`src/rtl/user_rd_reg.sv`:
```
// JTAG user read register: snapshots PI on Capture-DR and shifts it out LSB-first on TDO.
// Every flop runs on CLK. The TAP inputs are synchronized, and DRCK is edge-detected rather than used as a clock.
module user_rd_reg #(
  parameter int               width       = 16,
  parameter logic [width-1:0] def_value   = '0,
  parameter int               SYNC_STAGES = 2
) (
  input  logic             CLK,
  input  logic             RST_N,
  input  logic             DRCK,
  input  logic             SEL,
  input  logic             FSEL,
  input  logic             TDI,
  input  logic             CAPTURE,
  input  logic             SHIFT,
  input  logic [width-1:0] PI,
  output logic             TDO,
  output logic             RD_STB,
  output logic             BUSY,
  output logic             OVF
);

  localparam int CNT_W = $clog2(width + 1);

  typedef enum logic [1:0] {IDLE, CAPT, SHFT, DONE} state_t;

  logic [4:0]                  tap_in;
  logic [SYNC_STAGES-1:0][4:0] sync_q, sync_d;
  logic [4:0]                  tap_s;
  logic                        drck_s, sel_s, cap_s, shift_s, tdi_s;
  logic                        drck_prev_q, drck_prev_d;
  logic                        drck_rise, act, cap_ev, shift_ev;

  state_t                      state_q, state_d;
  logic [width-1:0]            sr_q, sr_d;
  logic [CNT_W-1:0]            cnt_q, cnt_d;
  logic                        ovf_q, ovf_d;
  logic                        rd_stb_q, rd_stb_d;

  // TDI travels alongside SHIFT so the shifted-in bit lines up with its DRCK edge.
  assign tap_in = {TDI, SHIFT, CAPTURE, SEL, DRCK};

  always_comb begin
    sync_d      = {sync_q[SYNC_STAGES-2:0], tap_in};
    drck_prev_d = drck_s;
  end

  always_ff @(posedge CLK or negedge RST_N) begin
    if (!RST_N) begin
      sync_q      <= '0;
      drck_prev_q <= 1'b0;
    end else begin
      sync_q      <= sync_d;
      drck_prev_q <= drck_prev_d;
    end
  end

  assign tap_s     = sync_q[SYNC_STAGES-1];
  assign drck_s    = tap_s[0];
  assign sel_s     = tap_s[1];
  assign cap_s     = tap_s[2];
  assign shift_s   = tap_s[3];
  assign tdi_s     = tap_s[4];
  assign drck_rise = drck_s & ~drck_prev_q;
  assign act       = sel_s & FSEL;
  assign cap_ev    = act & cap_s & drck_rise;
  assign shift_ev  = act & shift_s & drck_rise & ~cap_s;

  always_ff @(posedge CLK or negedge RST_N) begin
    if (!RST_N) begin
      state_q  <= IDLE;
      sr_q     <= def_value;
      cnt_q    <= '0;
      ovf_q    <= 1'b0;
      rd_stb_q <= 1'b0;
    end else begin
      state_q  <= state_d;
      sr_q     <= sr_d;
      cnt_q    <= cnt_d;
      ovf_q    <= ovf_d;
      rd_stb_q <= rd_stb_d;
    end
  end

  always_comb begin
    state_d = state_q;
    case (state_q)
      IDLE: if (cap_ev) state_d = CAPT;
      CAPT: begin
        if (!act)          state_d = IDLE;
        else if (shift_ev) state_d = SHFT;
      end
      SHFT: begin
        if (!act)          state_d = IDLE;
        else if (cap_ev)   state_d = CAPT;
        else if (!shift_s) state_d = DONE;
      end
      DONE:    state_d = IDLE;
      default: state_d = IDLE;
    endcase
  end

  // A shift that happens once the count has saturated is what marks an overshift.
  always_comb begin
    sr_d     = sr_q;
    cnt_d    = cnt_q;
    ovf_d    = ovf_q;
    rd_stb_d = 1'b0;
    if (cap_ev && state_q != DONE) begin
      sr_d  = PI;
      cnt_d = '0;
      ovf_d = 1'b0;
    end else if (shift_ev && (state_q == CAPT || state_q == SHFT)) begin
      sr_d = {tdi_s, sr_q[width-1:1]};
      if (cnt_q == CNT_W'(width)) ovf_d = 1'b1;
      else                        cnt_d = cnt_q + 1'b1;
    end
    if (state_q == DONE) rd_stb_d = (cnt_q == CNT_W'(width));
  end

  assign TDO    = FSEL & sr_q[0];
  assign RD_STB = rd_stb_q;
  assign BUSY   = (state_q == CAPT) || (state_q == SHFT);
  assign OVF    = ovf_q;

endmodule

```
`config.mk`:
```
export PLATFORM = ihp-sg13g2
export DESIGN_NAME = user_rd_reg
export DESIGN_NICKNAME = d
export VERILOG_FILES = /design/src/rtl/user_rd_reg.sv
export SDC_FILE = /design/constraint.sdc
export NUM_CORES = 1
export LEC_CHECK = 0
export BUFFER_PORTS_ARGS = -buffer_cell sg13g2_buf_4
export CAP_MARGIN = 20
export CORE_MARGIN = 17
export CORE_UTILIZATION = 59
export DETAILED_ROUTE_END_ITERATION = 16
export GPL_ROUTABILITY_DRIVEN = 0
export PLACE_DENSITY = 0.86
export SLEW_MARGIN = 20
export SYNTH_ARGS = -nofsm -noshare
export SYNTH_HDL_FRONTEND = slang
export SYNTH_SLANG_ARGS = --single-unit
```
`constraint.sdc`:
```
create_clock -name CLK -period 1.9 [get_ports CLK]
set_clock_uncertainty 0.15 [all_clocks]
set_input_delay 0.285 -clock CLK [delete_from_list [all_inputs] [get_ports CLK]]
set_output_delay 0.285 -clock CLK [all_outputs]
set_load 0.03 [all_outputs]
```
**After elaboration in Yosys (flattened, before gate mapping)**

Index checks and enable logic that the tools add are counted.

- $add $sub $neg: 1
- Equal/unequal tests: 9
- Mux-type cells: 16
- Bitwise gates (word level): 10
- Reduce and logical (&&, ||, !) cells: 9

Operators with widths:

| cell | count |
|---|---|
| 2-to-1 mux 16 bit | 2 |
| 2-to-1 mux 5 bit | 3 |
| 2-to-1 mux 2 bit | 6 |
| bitwise AND 1 bit | 8 |
| case mux 2 bit (4 select lines) | 1 |
| inequality test 2 bit (second input constant) | 3 |
| adder 5 x 1 -> 5 bit (second input constant) | 1 |
| equality test 5 bit (second input constant) | 1 |
| equality test 2 bit (second input constant) | 2 |
| 2-to-1 mux 1 bit | 4 |
| inequality test 4 bit (second input constant) | 1 |
| AND reduction 2 bit | 2 |
| nonzero test 2 bit | 2 |
| inequality test 3 bit (second input constant) | 1 |
| AND reduction 3 bit | 1 |
| equality test 2 x 1 -> 1 bit (second input constant) | 1 |
| logical AND 1 bit | 2 |
| zero test 2 bit | 1 |
| inverter 1 bit | 2 |
| logical OR 1 bit | 1 |

- Register bits: 36
- Bits of input ports: 24
- Output and inout port bits: 4
- Word-level logic and storage cells: 53

**Depth between registers and ports, before layout**

Gate-level depths: netlist of run 1.

- Word-level depth: 7
- Gate-level depth with buffers: 6
- Mapped depth without buffers: 4

**Worst setup path after synthesis of run 1**

No wires, ideal clock.

- Kind: flip-flop to flip-flop
- Start point: register state_q[0]
- End point: register sr_q[15]
- Setup time: 0.122 ns
- Data arrival time: 1.103 ns
- Required time: 1.628 ns
- Slack: 0.525 ns
- Cell stages (with the launch flop): 6
- Buffers on the path: 1
- Period minus slack after synthesis: 1.375 ns
- Cell sequence: dfrbpq_1 -> xor2_1 -> and4_1 -> buf_8 -> mux2_1 -> mux2_1

- Cells in the longest elaborated chain, start to end: 4
- Elaborated cells on any way between the ends: 8
- Classes of those cells: eq/ne (3); mux (1); reduce/logical (4)

Ends and longest elaborated chain:

| element | line | text |
|---|---|---|
| start, declared | 34 | `state_t state_q, state_d;` |
| start signal, assigned | 77 | `state_q <= state_d;` |
| equality test 2 x 1 -> 1 bit or equality test 2 bit (tied branches) | - |  |
| logical OR 1 bit (*) | - |  |
| named net BUSY | 19 | `output logic BUSY,` |
| logical AND 1 bit (*) | 113 | `end else if (shift_ev && (state_q == CAPT \|\| state_q == SHFT)) begin` |
| nonzero test 2 bit (no line) (*) | - |  |
| end signal, assigned | 72 | `sr_q <= def_value;` |
| end signal, assigned | 78 | `sr_q <= sr_d;` |
| end, declared | 35 | `logic [width-1:0] sr_q, sr_d;` |

Mark *: on every way through the listed nets, which the timed path passes. The rest lies on a longest branch.
A chain may end at the register's enable or synchronous reset.

**Worst setup path in the final report of run 1**

- Start point: register state_q[0]
- End point: register sr_q[1]

- Cells in the longest elaborated chain, start to end: 4
- Elaborated cells on any way between the ends: 8
- Classes of those cells: eq/ne (3); mux (1); reduce/logical (4)

Ends and longest elaborated chain:

| element | line |
|---|---|
| equality test 2 x 1 -> 1 bit or equality test 2 bit (tied branches) | 113 |
| logical OR 1 bit | 113 |
| logical AND 1 bit | 113 |
| nonzero test 2 bit (no line) | - |

Parallel ways exist; a longest one is shown, timed or not.

==> impl_results.md, run 1 <==
- Status: finished clean
- Clock-pin slew on the worst setup and hold paths: 60 ps
- Synthesis-to-layout area growth: 19.7%
- RSZ-0062 raised after global routing: false
- VDD IR max: 0.00461 V
- Share of cells above drive strength 1: 0.214
- Fin area: 3370 um2
- Final cell count without fillers: 182
- CP Buf/Inv Count: 2
- Switching Power: 0.245 mW
- Post-Syn Area: 2810 um2
- Port buffer count: 27
- Detail Placement HPWL: about 3500 um
- Synth area leader: dfrbpq_1
- Post-Syn Nets: 156
- Overall Power: 1.56 mW
- H-tree Lvls: 3
- Die area: around 11000 um2
- First-pass GRT wire length: a little over 7000 um
- Initial antenna violation count: 0
- Reg2reg setup slack: 390 ps
- Mapped Cells: 132
- GR Util All Layers: 0.0628
- Post-CTS Setup Bufs: 0
- CTS Buf Count: 9
- Crit path time final: 1510 ps
- Number of global-route vias before repair: ~1200
- I/O pin total: 28
- Routed wire per std cell: around 24 um
- Synth cell count leaders: dfrbpq_1 (36), mux2_1 (14), inv_1 (13)
- Netlist cell types: 24
- Pleak: 91.9 nW
- Clk root buf: buf_2
- Switching part of the total power: 0.157
- Yosys Warn Count: 1
- Max stage delay on crit path: just under 300 ps
- Post-synth top area share: 0.627
- WS Path Type: register to register
- CP most frequent cell: buf_1
- Worst path required time: roughly 1800 ps
- Number of synthesized register bits: 36
- CTS tree: done
- PD cells: between 400 and 500 nW/um2
- Maximum clock path buffer count: 2
- First-pass DRT Iterations: 4
- Nets: approximately 200
- DRC violation total after the first TritonRoute iteration: 46
- CP delay by family, top: simple AND/OR/NAND/NOR gates
- Int Pwr: 1.31 mW
- Chip Height: 103 um
- Vias per cell: 6.07
- Row Count: 17
- Worst skew pair latency: 230 ps
- Initial core utilization: 0.638
- Worst Setup End Kind: register
- Crit share post-route: 0.794
- Antenna-violating nets left: 0
- Routed via count: around 1100
- Comb pwr share: 0.088
- Slowest cell on the critical path: and4_1
- Worst slew margin: 0.901
- Core ar.: between 4000 and 5000 um2
- Tightest hold margin: 42.7 ps
- Critical Path AT: approximately 1500 ps
- ANT cells: 0
- Flop pwr share: 0.747
- Worst path cell trace: xor2_1 > and4_1 > buf_1 > buf_1 > nor3_1 > a221oi_1
- Routed WL: around 4400 um
- Top post-synthesis cells by area: dfrbpq_1 (63%), mux2_1 (9.0%), o21ai_1 (3.9%)
- Maximum Capacitance Violations: 0
- Worst Path Max Fanout: 8
- Mapped Avg Cell Area: 21.3 um2
- Critical Path Source Type: register
- Actual slew at the worst max-slew pin: 249 ps
- HP Class: register to register
- Prevailing post-synth register cell: dfrbpq_1
- Placed cells: approximately 160
- Count leader, synth: dfrbpq_1
- Final Hold Fails: 0
- Maximum clock rate: 0.663 GHz
- CTS sink count: 36
- Sequential share of the synthesized area: 0.627
- DP Area: 3180 um2
- Filler cells: 167
- Die X-Extent: 103 um
- Largest net degree at the start of global routing: 9
- Setup TNS: 0 ps
- Final setup fails: 0
- Slew Viols, Final: 0
- # Taps: 0
- Max-fanout violation count: 0
- Total gr overflow: 0
- DR DRC count: 0
- Clock power share: 0.165
==> cells in the final DEF, fill, tap and decap left out, drive strengths merged <==
| cell type | n |
|---|---|
| buf | 48 |
| dfrbpq | 36 |
| inv | 17 |
| mux2 | 14 |
| o21ai | 12 |
| a22oi | 10 |
| and2 | 5 |
| nand2 | 5 |
| dlygate4sd3 | 5 |
| nor2 | 4 |
| a21oi | 4 |
| nor2b | 4 |
| nand3 | 3 |
| nand2b | 3 |
| nor4 | 2 |
| and4 | 2 |
| nand4 | 2 |
| a221oi | 2 |
| xor2 | 1 |
| or3 | 1 |
| nor3 | 1 |
| nand3b | 1 |
==> stage by stage <==
step	utilization	setup slack, ps
2_1_floorplan	-	525
3_3_place_gp	0.721	469
3_5_place_dp	0.721	388
4_1_cts	0.763	416
5_1_grt	0.763	313
6_report	0.763	391
==> final timing paths <==
kind / end / startpoint / cells after the start
min in group asynchronous: sr_q[10] / RST_N / 1
min reg2reg: tap_s[1] / sync_d[6] / 0
min: tap_s[1] / sync_d[6] / 0
max: sr_q[1] / state_q[0] / 6
max in group asynchronous: state_q[0] / RST_N / 3
max reg2reg: sr_q[1] / state_q[0] / 6
==> logic make-up (layout without fill, tap and decap cells) <==
group,count (synthesis),in the layout,synth area share
compound gates,28,28,0.101
xor+xnor,1,1,0.00516
buf+inv,20,70,0.0658
flops,36,36,0.627
mux,14,14,0.0903
simple gates,33,33,0.111
==> sequential cells by signal, indices dropped and copies added (netlist names) <==
register,cells
sync_d,5
RD_STB,1
state_q,2
tap_s,5
sr_q,16
OVF,1
drck_prev_q,1
cnt_q,5
==> worst register-to-register path, stage by stage, from the launching register on <==
cell and delay (ps):
dfrbpq_1 250, xor2_1 210, and4_1 290, buf_1 160, buf_1 170, nor3_1 70, a221oi_1 90
==> power by group through the flow <==
stage / Clock, mW / Combinational (mW) / Sequential (mW)
floorplan: 0 / 0.0782 / 1.17
global placement: 0 / 0.125 / 1.17
detailed placement: 0 / 0.129 / 1.18
CTS: 0.266 / 0.138 / 1.16
global route: 0.296 / 0.151 / 1.17
finish: 0.258 / 0.137 / 1.16
==> layout make-up <==
type / count / area, um2 / area share
inverter: 13 / 70.8 / 0.0210
timing repair buffer: 44 / 564 / 0.168
clock inverter: 4 / 21.8 / 0.00647
sequential: 36 / 1760 / 0.524
multi-input combinational: 76 / 864 / 0.257
clock buffer: 9 / 81.6 / 0.0243
==> what timing repair did <==
action	4_1_cts	5_1_grt
endpoints found under the hold margin	5	0
endpoints found under the setup margin	0	0
gates resized for setup	0	0
hold buffers	5	0
==> layer usage <==
metal	GRT usage	wire length, um	vias up
Metal3	0.0910	1890	16
Metal1	-	-	585
Metal5	0	0	-
Metal2	0.171	2490	504
Metal4	0	45	0
Power figures use the tool's default switching activity.
==> run 2: changes to the inputs <==
--- a/config.mk
+++ b/config.mk
@@ -8,10 +8,10 @@
 export BUFFER_PORTS_ARGS = -buffer_cell sg13g2_buf_4
 export CAP_MARGIN = 20
 export CORE_MARGIN = 17
-export CORE_UTILIZATION = 59
+export CORE_UTILIZATION = 55
 export DETAILED_ROUTE_END_ITERATION = 16
 export GPL_ROUTABILITY_DRIVEN = 0
-export PLACE_DENSITY = 0.86
+export PLACE_DENSITY = 0.81
 export SLEW_MARGIN = 20
 export SYNTH_ARGS = -nofsm -noshare
 export SYNTH_HDL_FRONTEND = slang
==> constraint.sdc (replaced) <==
create_clock -name CLK -period 1.4 [get_ports CLK]
set_clock_uncertainty 0.15 [all_clocks]
set_input_delay 0.21 -clock CLK [delete_from_list [all_inputs] [get_ports CLK]]
set_output_delay 0.21 -clock CLK [all_outputs]
set_load 0.03 [all_outputs]
==> run 2 against run 1 <==
Power grew 45%. Setup slack got worse by 310 ps. Clock power increased by 86%. Worst hold slack worse by 14 ps. Sequential share of layout area decreased by 1.3 points. Largest cell class unchanged.
==> impl_results.md, run 2 (synthesis gave the netlist of run 1 again) <==
- Status: finished clean
- Worst slack, placed: 55.2 ps (-333 ps)
- Int Pwr: 1.90 mW (+45%)
- # Taps: 0 (unchanged)
- Flop pwr share: 0.703 (-0.044)
- R2R depth: 6 (unchanged)
- DR DRC count: 0 (unchanged)
- ANT cells: 0 (unchanged)
- HP Class: input port to register
- Routed via count: 1150 (+4.1%)
- Overall Power: 2.26 mW (+45%)
- Number of global-route vias before repair: 1175 (-1.1%)
- Comb pwr share: 0.084 (-0.004)
- Clk root buf: buf_4
- Worst Path Max Fanout: 8 (unchanged)
- Initial core utilization: 0.582 (-0.0558)
- Worst path cell trace: xor2_1 > nand4_1 > buf_2 > nand2b_1 > buf_2 > o21ai_1
- Worst Setup End Kind: register
- Clock power share: 0.212 (+0.047)
- GRT busiest layer: Metal2
- Routed wire per std cell: 25.3 um (+4.1%)
- Switching Power: 0.358 mW (+46%)
- Switching part of the total power: 0.159 (+0.00153)
- Max stage delay on crit path: 240 ps (-50 ps)
- Worst path required time: 1350 ps (-490 ps)
- Slowest cell on the critical path: dfrbpq_1
- Antenna-violating nets left: 0 (unchanged)
- CTS tree: done
- CP most frequent cell: buf_2
- Chip Height: 106 um (+2.4%)
- Final Hold Fails: 0 (unchanged)
- Final worst slack: 78.2 ps (-313 ps)
- Crit share post-route: 0.944 (+0.150)
- Pleak: 113 nW (+23%)
- Detail Placement HPWL: 3510 um (+1.2%)
- Critical Path Source Type: register
- Core ar.: 4830 um2 (+9.6%)
- Maximum Capacitance Violations: 0 (unchanged)
- Maximum clock path buffer count: 2 (unchanged)
- Worst skew pair latency: 220 ps (about the same)
- Final setup fails: 0 (unchanged)
- GR Util All Layers: 0.0640 (+0.00125)
- Setup TNS: 0 ps (unchanged)
- CTS Buf Count: 9 (unchanged)
- Initial antenna violation count: 0 (unchanged)
- DRC violation total after the first TritonRoute iteration: 54 (+17%)
- PD cells: 654 nW/um2 (+41%)
- Largest Register: sr_q
- Maximum clock rate: 0.757 GHz (+14%)
- VDD IR max: 0.00296 V (-36%)
- WS Path Type: register to register
- Nets: 208 (+2.0%)
- Total gr overflow: 0 (unchanged)
- CP delay by family, top: buffers and inverters
- Die X-Extent: 106 um (+2.4%)
- Stages on worst setup path: 6 (unchanged)
- Hold Path Cell Cnt: 3 (+3)
- H-tree Lvls: 3 (unchanged)
- Port buffer count: 27 (unchanged)
- Slew Viols, Final: 0 (unchanged)
- Clock-pin slew on the worst setup and hold paths: 40 ps (-20 ps)
- Row Count: 18 (+1)
- Worst slew margin: 0.905 (+0.00453)
- Metal4 Usage GRT: 0.00132 (+0.00132)
- Synthesis-to-layout area growth: 22.6%
- CP Buf/Inv Count: 2 (unchanged)
- Routed WL: 4700 um (+6.4%)
- Most frequent cells in the layout: dfrbpq_1 (36), buf_4 (36), inv_1 (17)
- Critical Path AT: 1270 ps (-180 ps)
- CTS sink count: 36 (unchanged)
- Share of cells above drive strength 1: 0.226 (+0.0115)
- I/O pin total: 28 (unchanged)
- Actual slew at the worst max-slew pin: 237 ps (-11.3 ps)
- Largest net degree at the start of global routing: 9 (unchanged)
- Vias per cell: 6.18 (+1.8%)
- Max FFs per register: 16 (unchanged)
- Metal2 GRT Util: 0.176 (+0.00574)
- First-pass GRT wire length: 7570 um (+4.0%)
- Grt Metal3 use: 0.0895 (-0.00154)
- First-pass DRT Iterations: 4 (unchanged)
- Max-fanout violation count: 0 (unchanged)
- Die area: 11100 um2 (+4.8%)
- Crit path time final: 1320 ps (-187 ps)
[run 2: cell types whose count changed in the layout (fill, tap and decap cells not counted)]
| cell | change |
|---|---|
| buf_4 | +9 |
| buf_2 | -7 |
| buf_1 | +2 |
| and4_1 | -1 |
| and4_2 | +1 |
[run 2: worst min-delay path, stage by stage]
cell and delay [ps]:
buf_4 60, nand2_1 50, nor2_1 40
[run 2: layer usage]
metal   wire, um  vias to the layer above  share of wire
Metal5         0                        -              0
Metal4       129                        0          0.027
Metal3      1810                       31           0.38
Metal2      2770                      524           0.59
Metal1         -                      595              -
[run 2: path summary, 6_finish.rpt]
path	start	end	slack [ps]
max	state_q[1]	sr_q[12]	80
max in group asynchronous	RST_N	RD_STB	750
max reg2reg	state_q[1]	sr_q[12]	80
min in group asynchronous	RST_N	sr_q[1]	40
min	FSEL	state_q[1]	30
min reg2reg	sync_d[8]	tap_s[3]	40
[run 2: final cells by class]
class                   count  area (um2)
clock inverters             4        21.8
fillers                   203        1380
clock buffers               9         131
repair buffers             48         597
inverters                  13        70.8
multi-input cells          76         865
flip-flops and latches     36        1760
[run 2: stage by stage]
stage,area (um2),cells,hold WS [ps],utilization
after detailed placement,3200,167,34.2,0.663
final,3450,186,29.1,0.714
after floorplan,2810,132,33.6,-
after CTS,3440,185,21.4,0.711
after global placement,3200,167,34.2,0.663
after global routing,3450,186,13.2,0.714
[run 2: power by group through the flow]
stage	registers, mW	logic [mW]	clock network [mW]
after floorplan	1.58	0.106	0
after global placement	1.59	0.170	0
after detailed placement	1.60	0.179	0
after CTS	1.59	0.191	0.493
after global routing	1.59	0.207	0.527
final	1.59	0.190	0.479
[run 2: repair_timing]
item / in CTS / in global routing
hold endpoints to repair: 5 / 0
hold buffers: 5 / 0
setup buffers: 0 / 1
endpoints found under the setup margin: 0 / 9
gates resized for setup: 0 / 3
==> run 3: changes to the inputs <==
--- a/config.mk
+++ b/config.mk
@@ -8,10 +8,12 @@
 export BUFFER_PORTS_ARGS = -buffer_cell sg13g2_buf_4
 export CAP_MARGIN = 20
 export CORE_MARGIN = 17
-export CORE_UTILIZATION = 55
+export CORE_UTILIZATION = 59
 export DETAILED_ROUTE_END_ITERATION = 16
 export GPL_ROUTABILITY_DRIVEN = 0
-export PLACE_DENSITY = 0.81
+export GPL_TIMING_DRIVEN = 0
+export PLACE_DENSITY = 0.86
+export SKIP_LAST_GASP = 1
 export SLEW_MARGIN = 20
 export SYNTH_ARGS = -nofsm -noshare
 export SYNTH_HDL_FRONTEND = slang
==> constraint.sdc (replaced) <==
create_clock -name CLK -period 1.66 [get_ports CLK]
set_clock_uncertainty 0.15 [all_clocks]
set_input_delay 0.249 -clock CLK [delete_from_list [all_inputs] [get_ports CLK]]
set_output_delay 0.249 -clock CLK [all_outputs]
set_load 0.03 [all_outputs]
==> run 3 against run 2 <==
Fmax fell by 16%. Sequential power fell by 16%. Wire length rose by 3.5%. Flip-flop and latch count did not move. Setup slack improved by 0.87 ps. First-iteration DRC count rose by 110%. Highest routed layer unchanged. Final cell count rose by 2.2%.
==> impl_results.md, run 3 (synthesis gave the netlist of run 1 again) <==
- Status: finished clean
- Critical Path AT: 1540 ps (+270 ps)
- Clock-pin slew on the worst setup and hold paths: 60 ps (+20 ps)
- Vias per cell: 6.13 (-0.91%)
- Flop pwr share: 0.741 (+0.038)
- Maximum clock rate: 0.633 GHz (-16%)
- Routed WL: 4870 um (+3.5%)
- Setup TNS: 0 ps (unchanged)
- Max FFs per register: 16 (unchanged)
- I/O pin total: 28 (unchanged)
- Int Pwr: 1.51 mW (-21%)
- Slew Viols, Final: 0 (unchanged)
- DR DRC count: 0 (unchanged)
- Core ar.: 4410 um2 (-8.7%)
- Number of global-route vias before repair: 1196 (+1.8%)
- Chip Height: 103 um (-2.3%)
- Final setup fails: 0 (unchanged)
- HP Class: input port to register
- DR WL Metal4: 250 um (+94%)
- H-tree Lvls: 3 (unchanged)
- DP Area: 3280 um2 (+2.5%)
- Most frequent cells in the layout: dfrbpq_1 (36), buf_4 (31), inv_1 (17)
- Share of cells above drive strength 1: 0.237 (+0.0110)
- # Taps: 0 (unchanged)
- Antenna-violating nets left: 0 (unchanged)
- Hold Crit Start: PI[1]
- Fin area: 3490 um2 (+1.1%)
- Worst Path Max Fanout: 8 (unchanged)
- Initial antenna violation count: 0 (unchanged)
- Worst slew margin: 0.907 (+0.00124)
- Max-fanout violation count: 0 (unchanged)
- Maximum Capacitance Violations: 0 (unchanged)
- Largest net degree at the start of global routing: 9 (unchanged)
- Detail Placement HPWL: 3460 um (-1.6%)
- ANT cells: 0 (unchanged)
- Synthesis-to-layout area growth: 23.9%
- Crit path time final: 1580 ps (+259 ps)
- Commonest non-fill, non-tap cell in the layout: dfrbpq_1
- Tightest hold margin: 35.4 ps (+6.22 ps)
- Setup crit start: state_q[1]
- DRC violation total after the first TritonRoute iteration: 115 (+110%)
- Routed via count: 1164 (+1.2%)
- Worst path required time: 1610 ps (+260 ps)
- First-pass DRT Iterations: 4 (unchanged)
- Placed cells: 170 (+1.8%)
- PD cells: 516 nW/um2 (-21%)
- Worst reg2reg path startpoint: state_q[1]
- Die X-Extent: 103 um (-2.3%)
- Initial core utilization: 0.638 (+0.0558)
- Worst skew pair latency: 240 ps (+20 ps)
- Filler cells: 156 (-23%)
- Clock power share: 0.169 (-0.043)
- CTS tree: done
- CTS Buf Count: 9 (unchanged)
- Util after Layout: 0.790 (+0.0766)
- Comb pwr share: 0.090 (+0.006)
- Top sig layer: Metal4
- Row Count: 17 (-1)
- Switching part of the total power: 0.163 (+0.00415)
- VDD IR max: 0.00457 V (+55%)
- Actual slew at the worst max-slew pin: 234 ps (-3.10 ps)
- Total gr overflow: 0 (unchanged)
- Metal3 wire length: 1900 um (+5.4%)
- Maximum clock path buffer count: 2 (unchanged)
- Pleak: 88.0 nW (-22%)
- Final Hold Fails: 0 (unchanged)
- Nets: 212 (+1.9%)
- GR Util All Layers: 0.0693 (+0.00531)
- CTS sink count: 36 (unchanged)
- First-pass GRT wire length: 7850 um (+3.7%)
- Switching Power: 0.292 mW (-18%)
- Critical Path Source Type: register
- Port buffer count: 27 (unchanged)
- Worst slack, placed: 99.0 ps (+43.8 ps)
- Final cell count without fillers: 190 (+2.2%)
- DRT Metal2 WL: 2710 um (-1.9%)
- WS Path Type: register to register
- Clk root buf: buf_2
- Overall Power: 1.80 mW (-20%)
- Routed wire per std cell: 25.6 um (+1.3%)
- Worst Setup End Kind: register
- Crit share post-route: 0.952 (+0.00822)
- Final worst slack: 79.1 ps (+0.875 ps)
- Die area: 10600 um2 (-4.6%)
- Largest Register: sr_q
-- run 3: cell count changes in the layout (fill, tap and decap cells not counted) --
cell    change
and4_1      +1
and4_2      -1
buf_4       -5
buf_2       +7
buf_8       +2
-- run 3: worst max-delay path: stages (launching register included) --
cell and delay, ps:
dfrbpq_1 250, xor2_1 210, buf_1 130, and4_1 160, buf_8 90, buf_4 90
buf_1 170, a22oi_1 130, o21ai_1 70
-- run 3: area by class of cell --
class                   count  area [um2]  area share
clock buffers               9        81.6      0.0234
clock inverters             4        21.8     0.00625
flip-flops and latches     36        1760       0.506
inverters                  13        70.8      0.0203
repair buffers             45         570       0.163
multi-input cells          76         864       0.248
plain buffers               7         114      0.0328
-- run 3: path summary, 6_finish.rpt --
| check | to | slack (ps) | cells past startpoint |
|---|---|---|---|
| worst min-delay path | sr_q[1] | 40 | 3 |
| min in group asynchronous | sr_q[7] | 160 | 2 |
| worst min register to register | tap_s[0] | 50 | 0 |
| worst max register to register | sr_q[12] | 80 | 8 |
| worst max-delay path | sr_q[12] | 80 | 8 |
| max in group asynchronous | sr_q[2] | 800 | 3 |
-- run 3: power by group through the flow --
stage | registers, mW | logic [mW] | clock network, mW
after floorplan | 1.33 | 0.0895 | 0
after global placement | 1.34 | 0.140 | 0
after detailed placement | 1.35 | 0.152 | 0
after CTS | 1.33 | 0.160 | 0.310
after global routing | 1.34 | 0.179 | 0.348
final | 1.33 | 0.162 | 0.303
-- run 3: routing by layer --
metal,vias to the layer above,GRT usage
Metal1,602,-
Metal4,0,0.00640
Metal5,-,0
Metal3,32,0.0937
Metal2,530,0.191
-- run 3: repair_timing --
action / in CTS / in global routing
endpoints found under the setup margin: 0 / 8
resized for setup: 0 / 1
endpoints found under the hold margin: 5 / 0
hold buffers: 5 / 0
setup buffers: 0 / 2
